==> config.mk <==
export PLATFORM = ihp-sg13g2
export DESIGN_NAME = bf_program_loader
export DESIGN_NICKNAME = d
export VERILOG_FILES = /design/src/rtl/bf_program_loader.sv
export SDC_FILE = /design/constraint.sdc
export NUM_CORES = 1
export LEC_CHECK = 0
export BUFFER_PORTS_ARGS = -buffer_cell sg13g2_buf_2
export CORE_MARGIN = 22
export CORE_UTILIZATION = 58
export CTS_BUF_LIST = sg13g2_buf_4 sg13g2_buf_8 sg13g2_buf_16
export DETAILED_ROUTE_END_ITERATION = 6
export GPL_TIMING_DRIVEN = 0
export PLACE_DENSITY = 0.87
export SYNTH_ARGS = -nofsm -noshare
export SYNTH_HDL_FRONTEND = slang
export SYNTH_SLANG_ARGS = --single-unit
==> constraint.sdc <==
create_clock -name i_clock -period 2.2 [get_ports i_clock]
set_input_delay 0.11 -clock i_clock [delete_from_list [all_inputs] [get_ports i_clock]]
set_output_delay 0.11 -clock i_clock [all_outputs]
set_load 0.02 [all_outputs]
==> src/rtl/bf_program_loader.sv <==
// Brainfuck program loader: encodes an ASCII source stream into 3-bit opcodes,
// writes them to program memory from address 0, checks bracket balance,
// zero-fills the rest of memory and holds the core until a clean load completes.
module bf_program_loader #(
  parameter int PRG_AW   = 8,
  parameter int INSTR_W  = 3,
  parameter int STACK_AW = 4
) (
  input  logic               i_clock,
  input  logic               i_reset_n,
  input  logic               i_start,
  input  logic               i_byte_valid,
  input  logic [7:0]         i_byte_data,
  input  logic               i_byte_last,
  output logic               o_byte_ready,
  output logic               o_prgmem_in,
  output logic [PRG_AW-1:0]  o_prgmem_addr,
  output logic [INSTR_W-1:0] o_prgmem_data,
  output logic               o_cpu_hold,
  output logic               o_done,
  output logic               o_error,
  output logic [1:0]         o_err_code,
  output logic [PRG_AW:0]    o_length
);

  localparam int              DEPTH_W   = STACK_AW + 1;
  localparam logic [DEPTH_W-1:0] MAX_DEPTH = DEPTH_W'((1 << STACK_AW) - 1);
  localparam logic [PRG_AW:0] PRG_SIZE  = (PRG_AW+1)'(1 << PRG_AW);

  typedef enum logic [2:0] {S_IDLE, S_LOAD, S_FILL, S_DONE, S_ERROR} state_t;

  state_t               state;
  logic [PRG_AW:0]      count;      // opcodes written so far, also next write address
  logic [PRG_AW:0]      fill_addr;  // next zero-fill address; reaching PRG_SIZE ends FILL
  logic [DEPTH_W-1:0]   depth;      // current bracket nesting

  logic [INSTR_W-1:0]   op;
  logic                 is_op, is_open, is_close, accept;
  logic                 err_close, err_open, err_len;
  logic [DEPTH_W-1:0]   depth_nxt;
  logic [PRG_AW:0]      count_nxt;

  // Byte decode: opcode, bracket direction and the three abort conditions
  always_comb begin
    op = '0;
    case (i_byte_data)
      8'h2B:   op = INSTR_W'(3'b010); // +
      8'h2D:   op = INSTR_W'(3'b011); // -
      8'h3E:   op = INSTR_W'(3'b100); // >
      8'h3C:   op = INSTR_W'(3'b101); // <
      8'h5B:   op = INSTR_W'(3'b110); // [
      8'h5D:   op = INSTR_W'(3'b111); // ]
      default: op = '0;               // comment byte
    endcase
    is_op     = (op != '0);
    is_open   = (i_byte_data == 8'h5B);
    is_close  = (i_byte_data == 8'h5D);
    accept    = i_byte_valid && o_byte_ready;
    err_close = is_close && (depth == '0);
    err_open  = is_open && (depth == MAX_DEPTH);
    err_len   = is_op && (count == PRG_SIZE);
    depth_nxt = depth + DEPTH_W'(is_open) - DEPTH_W'(is_close);
    count_nxt = count + (PRG_AW+1)'(is_op);
  end

  assign o_length = count;

  // Load FSM with registered memory-write port and status outputs.
  // FILL lingers one extra cycle so its final write is still presented
  // while the state is FILL; DONE follows once every address is written.
  always_ff @(posedge i_clock or negedge i_reset_n) begin
    if (!i_reset_n) begin
      state         <= S_IDLE;
      count         <= '0;
      fill_addr     <= '0;
      depth         <= '0;
      o_byte_ready  <= 1'b0;
      o_prgmem_in   <= 1'b0;
      o_prgmem_addr <= '0;
      o_prgmem_data <= '0;
      o_cpu_hold    <= 1'b1;
      o_done        <= 1'b0;
      o_error       <= 1'b0;
      o_err_code    <= 2'b00;
    end else begin
      o_prgmem_in <= 1'b0;
      case (state)
        S_IDLE, S_DONE, S_ERROR: begin
          if (i_start) begin
            state        <= S_LOAD;
            count        <= '0;
            depth        <= '0;
            o_done       <= 1'b0;
            o_error      <= 1'b0;
            o_err_code   <= 2'b00;
            o_cpu_hold   <= 1'b1;
            o_byte_ready <= 1'b1;
          end
        end
        S_LOAD: begin
          if (accept) begin
            if (err_close || err_open || err_len) begin
              state        <= S_ERROR;
              o_error      <= 1'b1;
              o_byte_ready <= 1'b0;
              o_err_code   <= err_close ? 2'b01 : (err_open ? 2'b10 : 2'b11);
            end else begin
              if (is_op) begin
                o_prgmem_in   <= 1'b1;
                o_prgmem_addr <= count[PRG_AW-1:0];
                o_prgmem_data <= op;
              end
              count <= count_nxt;
              depth <= depth_nxt;
              if (i_byte_last) begin
                o_byte_ready <= 1'b0;
                if (depth_nxt != '0) begin
                  state      <= S_ERROR;
                  o_error    <= 1'b1;
                  o_err_code <= 2'b01;
                end else if (count_nxt == PRG_SIZE) begin
                  state      <= S_DONE;
                  o_done     <= 1'b1;
                  o_cpu_hold <= 1'b0;
                end else begin
                  state     <= S_FILL;
                  fill_addr <= count_nxt;
                end
              end
            end
          end
        end
        S_FILL: begin
          if (fill_addr == PRG_SIZE) begin
            state      <= S_DONE;
            o_done     <= 1'b1;
            o_cpu_hold <= 1'b0;
          end else begin
            o_prgmem_in   <= 1'b1;
            o_prgmem_addr <= fill_addr[PRG_AW-1:0];
            o_prgmem_data <= '0;
            fill_addr     <= fill_addr + 1'b1;
          end
        end
        default: state <= S_IDLE;
      endcase
    end
  end

endmodule

==> results of run 1 <==
per-stage QoR:
stage | instance area (um2) | util, % | hold slack [ns]
final | 5750 | 67.8 | 0.126
after global routing | 5750 | 67.8 | 0.111
after CTS | 5740 | 67.6 | 0.110
after detailed placement | 5580 | 65.8 | 0.287
after global placement | 5450 | 64.1 | 0.284
after floorplan | 5090 | - | 0.207
cells by family after synthesis:
group / share of synthesized area, %
multiplexers: 3.21
buffers and inverters: 4.49
AND/OR/NAND/NOR: 26.6
AO/OA/AOI/OAI: 19.9
flip-flops: 42.3
XOR/XNOR: 3.42
final cells by class:
type / count / area share [%]
Buffer: 16 / 2.65
Clock buffer: 9 / 2.27
Clock inverter: 4 / 0.378
Inverter: 14 / 1.32
Multi-Input combinational cell: 274 / 47.1
Sequential cell: 44 / 37.5
Timing Repair Buffer: 60 / 8.83
what timing repair did:
item | in CTS | in global routing
setup endpoints to repair | 0 | 5
setup buffers | 0 | 2
gates resized for setup | 0 | 1
routing by layer:
layer	share of wire (%)	track usage, %
Metal5	0.22	0
Metal3	43	12.0
Metal4	6.9	0.0978
Metal2	50	21.7
critical path: stages (launching register included):
cell and delay, ns:
dfrbpq_1 0.19, buf_1 0.15, nor3_1 0.14, and4_1 0.25
a22oi_1 0.10, buf_4 0.11, buf_1 0.14, o21ai_1 0.27
buf_4 0.18, buf_1 0.21, a21o_1 0.13, a21o_1 0.10
flip-flops by register name, indices dropped and copies added, names as in the netlist:
name,flops
depth,5
fill_addr,9
o_byte_ready,1
o_cpu_hold,1
o_done,1
o_err_code,2
o_error,1
o_length,9
o_prgmem_addr,8
o_prgmem_data,3
o_prgmem_in,1
state,3
path summary, 6_finish.rpt:
check / cells past startpoint / end / startpoint
worst max-delay path: 11 / o_length[6]$_DFFE_PN0P_ / o_length[1]$_DFFE_PN0P_
worst min-delay path: 3 / state[0]$_DFFE_PN0P_ / i_start
worst max register to register: 11 / o_length[6]$_DFFE_PN0P_ / o_length[1]$_DFFE_PN0P_
worst min register to register: 2 / o_err_code[1]$_DFFE_PN0P_ / o_err_code[1]$_DFFE_PN0P_
max in group asynchronous: 4 / o_cpu_hold$_DFFE_PN1P_ / i_reset_n
min in group asynchronous: 2 / state[0]$_DFFE_PN0P_ / i_reset_n
cell usage in the layout, fill, tap and decap left out:
| master | n |
|---|---|
| xor2_1 | 3 |
| and2_1 | 12 |
| nor3_1 | 14 |
| nor2_1 | 36 |
| xnor2_1 | 9 |
| nand3_1 | 9 |
| or3_1 | 1 |
| buf_2 | 44 |
| o21ai_1 | 40 |
| nand4_1 | 6 |
| and3_1 | 1 |
| or2_1 | 6 |
| a221oi_1 | 4 |
| inv_1 | 18 |
| dfrbpq_1 | 44 |
| a21o_1 | 18 |
| nand2b_1 | 5 |
| buf_1 | 28 |
| or4_1 | 1 |
| nand2_1 | 40 |
| a22oi_1 | 12 |
| nor2b_2 | 2 |
| buf_4 | 13 |
| nor4_2 | 1 |
| nor2b_1 | 4 |
| and4_1 | 8 |
| nand3b_1 | 3 |
| nor2_2 | 1 |
| nor4_1 | 3 |
| a21oi_1 | 26 |
| mux2_1 | 9 |
power breakdown:
part           internal [W]  switching (W)
clock network      0.000156       0.000187
registers           0.00137      0.0000849
logic              0.000455       0.000694
total               0.00198       0.000966
==> results.cfg, run 1 <==
[power]
p_per_area_nw_per_um2 = 512
p_total_w = 0.00295
power.leakage_nw = 200
peakVddDrop_mv = 5.18

[routing]
wl_metal4_um = 773
initialDrtViolationCount = 292
drcViolationCount = 0
vias = 2846
wl_per_cell_um = 26.6
metal3_length_um = 4760
drtPass1Iterations = 5
wirelength_um = 11200
wl_metal2_um = 5620
ant_nets = 0
via_per_inst = 6.76

[finish]
antenna_cells = 0
layout.cells.non_filler = 421
drive_gt1_share_pct = 14.5
multi_input_area_um2 = 2710
fill_cells = 422
area_growth_pct = 13.0
layout.nets = 432
seq_area_um2 = 2160

[sta]
fmax_mhz = 478
worstMarginPinSlew_ns = 0.387
maxSlewHeadroom_pct = 84.5
drv_fanout = 0
period_share_pct = 95.1
slew_viol_final = 0
fin_worst_skew_ns = 0.0113
final_hold_viol_count = 0
post-route-min-period_ns = 2.09
final.setup.tns_ns = 0
worst_slack_ns = 0.108
setup_viol = 0

[floorplan]
initial_core_util_pct = 60.0
die_h_um = 138
die_w_um = 138
core-area_um2 = 8490
rows = 24
io_pins = 40
tapCellCount = 0
dieArea_um2 = 19000

[synthesis]
synth.most_common_cell = dfrbpq_1
synth.ff_latch_count = 44
ys_seq_area_share_pct = 42.3
synthFlopType = dfrbpq_1
syn-num-nets = 361
syn_area_um2 = 5090
synth_area_leader_cell = dfrbpq_1
synth.distinct_cells = 31
synth.top_cell.area_share_pct = 42.3
yosysWarnings = 1
synth.area.top_cells = dfrbpq_1 42%, o21ai_1 7.1%, nand2_1 5.7%, nor2_1 5.1%, a21oi_1 4.6%
synth_common_cells = 44 x dfrbpq_1, 40 x nand2_1, 40 x o21ai_1, 36 x nor2_1, 26 x a21oi_1
synth.avg_cell_area_um2 = 14.6
postSynthCellCount = 348

[setup_path]
startpoint_type = register
critPathMaxFanout = 8
end_kind = register
critical_path_class = reg -> reg
critPathRequiredTime_ns = 2.31
rrSetupSlack_ns = 0.11
worst_ep_arrival_time_ns = 2.20

[global_route]
grt_first_pass_wirelength_um = 17700
grt_overflow = 0
grt_start_max_net_pins = 9
grt_util_all_layers_pct = 8.14
antenna_found_initial = 0
grt_pass1_vias = 2752

[placed_design]
hpwl_um = 8630
gp_congestion = 0.511
io_buffer_count = 39
placed_cells = 406
place_ws_ns = 0.0286

[cts]
ctsHtreeMaxLevel = 3
numCtsBuffers = 9
hold_buffers = 0
clock_latency_ns = 0.23
cts_sinks = 44
cts-root-buf = buf_4
cts.clk_slew.worst_paths_ns = 0.05
cts_tree = done
clockBufferDepth = 2

[run]
drv_cap = 0

[status]
status = complete, no violations

[min_path]
hold_class = in -> reg
(Power assumes the default switching activity.)
==> run 2: changes to the inputs <==
--- a/config.mk
+++ b/config.mk
@@ -5,13 +5,14 @@
 export SDC_FILE = /design/constraint.sdc
 export NUM_CORES = 1
 export LEC_CHECK = 0
+export ABC_AREA = 1
 export BUFFER_PORTS_ARGS = -buffer_cell sg13g2_buf_2
 export CORE_MARGIN = 22
 export CORE_UTILIZATION = 58
 export CTS_BUF_LIST = sg13g2_buf_4 sg13g2_buf_8 sg13g2_buf_16
 export DETAILED_ROUTE_END_ITERATION = 6
 export GPL_TIMING_DRIVEN = 0
-export PLACE_DENSITY = 0.87
+export PLACE_DENSITY = 0.88
 export SYNTH_ARGS = -nofsm -noshare
 export SYNTH_HDL_FRONTEND = slang
 export SYNTH_SLANG_ARGS = --single-unit
==> run 2 against run 1 <==
Against the previous run: sequential power down 5%; flip-flop and latch count unchanged; clock power down 2%; synthesized cell count up 8.3%; worst setup slack better by 0.068 ns; sequential share of layout area up 1.5 points; power down 5.2%; maximum frequency up 3.4%; hold slack better by 0.043 ns; critical path type unchanged; largest power group unchanged.
==> results.cfg, run 2 <==
[sta]
drv_fanout = 0
fmax_mhz = 494
slew_viol_final = 0
post-route-min-period_ns = 2.02
period_share_pct = 92.0
hold_slack_ns = 0.169
setup_viol = 0
worstMarginPinSlew_ns = 0.255
maxSlewHeadroom_pct = 89.8
final_hold_viol_count = 0
fin_worst_skew_ns = 0.00760

[floorplan]
tapCellCount = 0
rows = 24
die_h_um = 136
core-area_um2 = 8270
io_pins = 40
die_w_um = 136
dieArea_um2 = 18400
initial_core_util_pct = 59.0

[synthesis]
yosysWarnings = 1
synth.area.top_cells = dfrbpq_1 44%, nand2_1 14%, o21ai_1 7.4%, inv_1 6.0%, nor2_1 5.8%
synth_common_cells = 94 x nand2_1, 54 x inv_1, 44 x dfrbpq_1, 40 x o21ai_1, 39 x nor2_1
synth_compound_area_share_pct = 12.1
synth.avg_cell_area_um2 = 12.9
synth.top_cell.area_share_pct = 44.2
synth.distinct_cells = 26
muxShareOfSynthArea_pct = 0.744
yosys.area_share.simple_pct = 31.4
synth.ff_latch_count = 44
synth_area_leader_cell = dfrbpq_1
synth_xor_area_share_pct = 4.17
synth.most_common_cell = nand2_1
synth_comb_area_leader = simple AND/OR/NAND/NOR gates
syn_area_um2 = 4880
syn-num-nets = 390
synthFlopType = dfrbpq_1
ys_seq_area_share_pct = 44.2
postSynthCellCount = 377

[power]
p_per_area_nw_per_um2 = 505
power.leakage_nw = 193
peakVddDrop_mv = 6.46

[placed_design]
io_buffer_count = 39
placed_area_um2 = 5370
placed_cells = 435
gp_congestion = 0.501
hpwl_um = 7820

[setup_path]
cp_slowest_cell = inv_1
critPathMaxFanout = 8
rrSetupSlack_ns = 0.18
timing.critical_path.mode_cell = inv_1
crit_buf_inv = 5
crit_path_max_incr_delay_ns = 0.21
reg2reg_depth = 13
critPathRequiredTime_ns = 2.30
critical_path_class = reg -> reg
critPathTopFamily = buffers and inverters
startpoint_type = register
worst_ep_arrival_time_ns = 2.13
cp.depth = 13
cp_cell_sequence = inv_1 > nand2_1 > nor2_2 > inv_1 > buf_1 > a21oi_1 > a21o_1 > nor2_1 > nand2_1 > buf_1 > nor2_2 > inv_1 > o21ai_1
end_kind = register

[cts]
ctsHtreeMaxLevel = 3
clockBufferDepth = 2
cts_tree = done
cts-root-buf = buf_4
cts_sinks = 44
cts.clk_slew.worst_paths_ns = 0.05
clock_latency_ns = 0.24
numCtsBuffers = 9
hold_buffers = 0

[global_route]
grt_util_all_layers_pct = 7.66
grt_overflow = 0
grt_start_max_net_pins = 9
antenna_found_initial = 0
grt_pass1_vias = 2555
grt_first_pass_wirelength_um = 15600

[status]
status = complete, no violations

[finish]
stdcell_area_um2 = 5530
layout.nets = 459
drive_gt1_share_pct = 13.6
layout.cells.non_filler = 448
layout_commonest_cell = nand2_1
final_cell_mix = 94 x nand2_1, 58 x inv_1, 44 x dfrbpq_1
antenna_cells = 0
area_growth_pct = 13.4
fill_cells = 455

[routing]
ant_nets = 0
drcViolationCount = 0
vias = 2591
wirelength_um = 9700
initialDrtViolationCount = 124
via_per_inst = 5.78
wl_per_cell_um = 21.7
drtPass1Iterations = 5

[min_path]
hold_class = in -> reg
hold_path_depth = 4

[run]
drv_cap = 0
## run 2: report_power, final
group          internal [W]  total (W)  switching [W]
clock              0.000156   0.000337       0.000181
sequential          0.00134    0.00139      0.0000531
combinational      0.000340    0.00107       0.000729
## run 2: cell type report
cell class                      count  area, um2  area share [%]
Sequential cell                    44       2160            39.0
Multi-Input combinational cell    271       2380            42.9
Timing Repair Buffer               58        492            8.89
Buffer                              7       58.1            1.05
Clock buffer                        9        131            2.36
Inverter                           55        301            5.44
Clock inverter                      4       21.8           0.393
## run 2: repair_timing
action	4_1_cts	5_1_grt
endpoints found under the setup margin	0	9
setup buffers	0	0
gates resized for setup	0	2
## run 2: cell families (layout without fill, tap and decap cells)
| group | count (synthesis) | after routing |
|---|---|---|
| AOI/OAI and AO/OA | 64 | 64 |
| and+or+nand+nor | 191 | 191 |
| DFF | 44 | 44 |
| xor gates and xnor gates | 14 | 14 |
| buffers and inverters | 62 | 133 |
| muxes | 2 | 2 |
## run 2: path summary, 6_finish.rpt
path                                                from                      endpoint
worst max-delay path                state[1]$_DFFE_PN0P_       o_length[6]$_DFFE_PN0P_
worst min-delay path                      i_byte_data[1]  o_prgmem_data[0]$_DFFE_PN0P_
worst max register to register      state[1]$_DFFE_PN0P_       o_length[6]$_DFFE_PN0P_
worst min register to register  fill_addr[3]$_DFFE_PN0P_      fill_addr[3]$_DFFE_PN0P_
max in group asynchronous                      i_reset_n  o_prgmem_addr[3]$_DFFE_PN0P_
min in group asynchronous                      i_reset_n       o_length[4]$_DFFE_PN0P_
## run 2: worst min-delay path, cell delays in order
cell and delay [ns]:
buf_2 0.07, o21ai_1 0.08, nand3_1 0.06, o21ai_1 0.04
## run 2: routing by layer
metal | wire length, um | GRT usage (%) | share of wire, %
Metal3 | 4290 | 12.0 | 44
Metal4 | 488 | 0 | 5.0
Metal2 | 4920 | 19.6 | 51
Metal5 | 0 | 0 | 0
## run 2: per-stage QoR
stage	util [%]	power (W)	setup TNS [ns]	setup WS (ns)
finish	66.9	0.00280	0	0.177
global route	66.9	0.00296	-0.0438	-0.0223
CTS	66.8	0.00280	0	0.0683
detailed placement	64.9	0.00246	0	0.000926
global placement	63.2	0.00234	0	0.208
floorplan	-	0.00206	0	0.580
==> run 3: changes to the inputs <==
==> constraint.sdc (replaced) <==
create_clock -name i_clock -period 2.2 [get_ports i_clock]
set_input_delay 0.44 -clock i_clock [delete_from_list [all_inputs] [get_ports i_clock]]
set_output_delay 0.44 -clock i_clock [all_outputs]
set_load 0.02 [all_outputs]
==> run 3 against run 2 <==
Against the previous run: via count up 4.2%; non-clock buffer count up 13; combinational power about the same; cell count up 2.9%; power up 1.1%; sequential power about the same; flip-flop and latch count unchanged; utilization up 1.8 points; critical path type is now in -> reg; worst setup slack worse by 0.16 ns; critical path depth up 9; sequential share of layout area down 1.0 points.
==> results.cfg, run 3 (synthesized netlist as in run 2, its figures left out) <==
[status]
status = complete, no violations

[floorplan]
die_w_um = 136
initial_core_util_pct = 59.0
core-area_um2 = 8270
tapCellCount = 0
die_h_um = 136
dieArea_um2 = 18400
rows = 24
io_pins = 40

[cts]
cts_sinks = 44
clockBufferDepth = 2
hold_buffers = 0
clock_latency_ns = 0.23
numCtsBuffers = 9
cts_tree = done
ctsHtreeMaxLevel = 3
cts-root-buf = buf_4
cts.clk_slew.worst_paths_ns = 0.04

[sta]
worst_slack_ns = 0.0177
drv_fanout = 0
slew_viol_final = 0
period_share_pct = 99.2
fmax_mhz = 458
final_hold_viol_count = 0
fin_worst_skew_ns = 0.00858
post-route-min-period_ns = 2.18
worstMarginPinSlew_ns = 0.231
setup_viol = 0
maxSlewHeadroom_pct = 90.8

[global_route]
grt_first_pass_wirelength_um = 15700
grt_util_all_layers_pct = 7.70
antenna_found_initial = 0
grt_pass1_vias = 2563
grt_overflow = 0
grt_start_max_net_pins = 9

[power]
peakVddDrop_mv = 6.48
power.leakage_nw = 186
p_per_area_nw_per_um2 = 497

[setup_path]
critPathRequiredTime_ns = 2.31
critPathMaxFanout = 8
critical_path_class = in -> reg
startpoint_type = input port
worst_ep_arrival_time_ns = 2.29
end_kind = register
reg2reg_depth = 13

[placed_design]
placed_area_um2 = 5370
gp_congestion = 0.501
hpwl_um = 7820
place_ws_ns = -0.329
io_buffer_count = 39

[routing]
ant_nets = 0
drtPass1Iterations = 4
wl_per_cell_um = 21.8
drcViolationCount = 0
initialDrtViolationCount = 149
vias = 2699
via_per_inst = 5.85
wirelength_um = 10000

[run]
drv_cap = 0

[finish]
drive_gt1_share_pct = 16.1
area_growth_pct = 16.5
layout.nets = 472
layout_commonest_cell = nand2_1
final_cell_mix = 88 x nand2_1, 57 x inv_1, 44 x dfrbpq_1
fill_cells = 445
antenna_cells = 0
stdcell_area_um2 = 5680

[min_path]
hold_class = reg -> reg
hold_path_depth = 2
==> run 3: cell count changes in the layout (fill, tap and decap cells not counted), sizes merged <==
cell | previous run | this run
buf | 74 | 87
==> run 3: power by group <==
group	internal [W]	switching [W]
registers	0.00134	0.0000535
logic	0.000367	0.000734
clock network	0.000156	0.000179
total	0.00186	0.000967
==> run 3: what timing repair did <==
item	in CTS	in global routing
gates resized for setup	1	16
setup endpoints to repair	8	18
setup buffers	3	10
pin swaps	1	6
==> run 3: worst paths after layout <==
path	from	to	slack, ns
max in group asynchronous	i_reset_n	o_prgmem_addr[3]$_DFFE_PN0P_	1.18
max reg2reg	state[1]$_DFFE_PN0P_	o_length[6]$_DFFE_PN0P_	0.16
min reg2reg	fill_addr[3]$_DFFE_PN0P_	fill_addr[3]$_DFFE_PN0P_	0.29
min	fill_addr[3]$_DFFE_PN0P_	fill_addr[3]$_DFFE_PN0P_	0.29
max	i_byte_data[3]	fill_addr[5]$_DFFE_PN0P_	0.02
min in group asynchronous	i_reset_n	o_length[4]$_DFFE_PN0P_	0.66
==> run 3: per-layer routing <==
| metal | global-route usage, % | vias up | wire length, um |
|---|---|---|---|
| Metal5 | 0 | - | 57 |
| Metal3 | 12.0 | 81 | 4320 |
| Metal2 | 19.8 | 1208 | 5150 |
| Metal1 | - | 1403 | - |
| Metal4 | 0 | 7 | 511 |
==> run 3: area by class of cell <==
class,instances,area (um2),share of cell area (%)
multi-input combinational,271,2400,42.3
sequential,44,2160,37.9
timing repair buffer,71,610,10.7
inverter,55,303,5.33
clock buffer,9,131,2.30
buffer,7,58.1,1.02
clock inverter,4,21.8,0.383
==> run 3: metrics by stage <==
stage               power (W)  setup TNS (ns)  utilization, %  hold slack, ns  instances
floorplan             0.00206               0               -           0.266        377
global placement      0.00234          -0.778            63.2           0.278        416
detailed placement    0.00246           -2.79            64.9           0.281        435
CTS                   0.00280               0            67.1           0.294        451
global route          0.00300          -0.485            68.7           0.302        461
finish                0.00283               0            68.7           0.288        461
==> run 3: critical path: stages <==
cell	delay, ns
buf_2	0.06
nand2_2	0.07
nor2b_1	0.07
nand2_1	0.08
nand2_2	0.06
nand2_1	0.07
nand2_2	0.06
nand4_1	0.15
buf_2	0.14
nor3_2	0.16
buf_1	0.12
nand3_1	0.08
nand2b_1	0.07
nand2_2	0.07
nor2b_2	0.10
nand3_1	0.05
buf_4	0.10
buf_4	0.11
nand2_2	0.06
buf_4	0.10
nand2_1	0.04
nand2_1	0.05
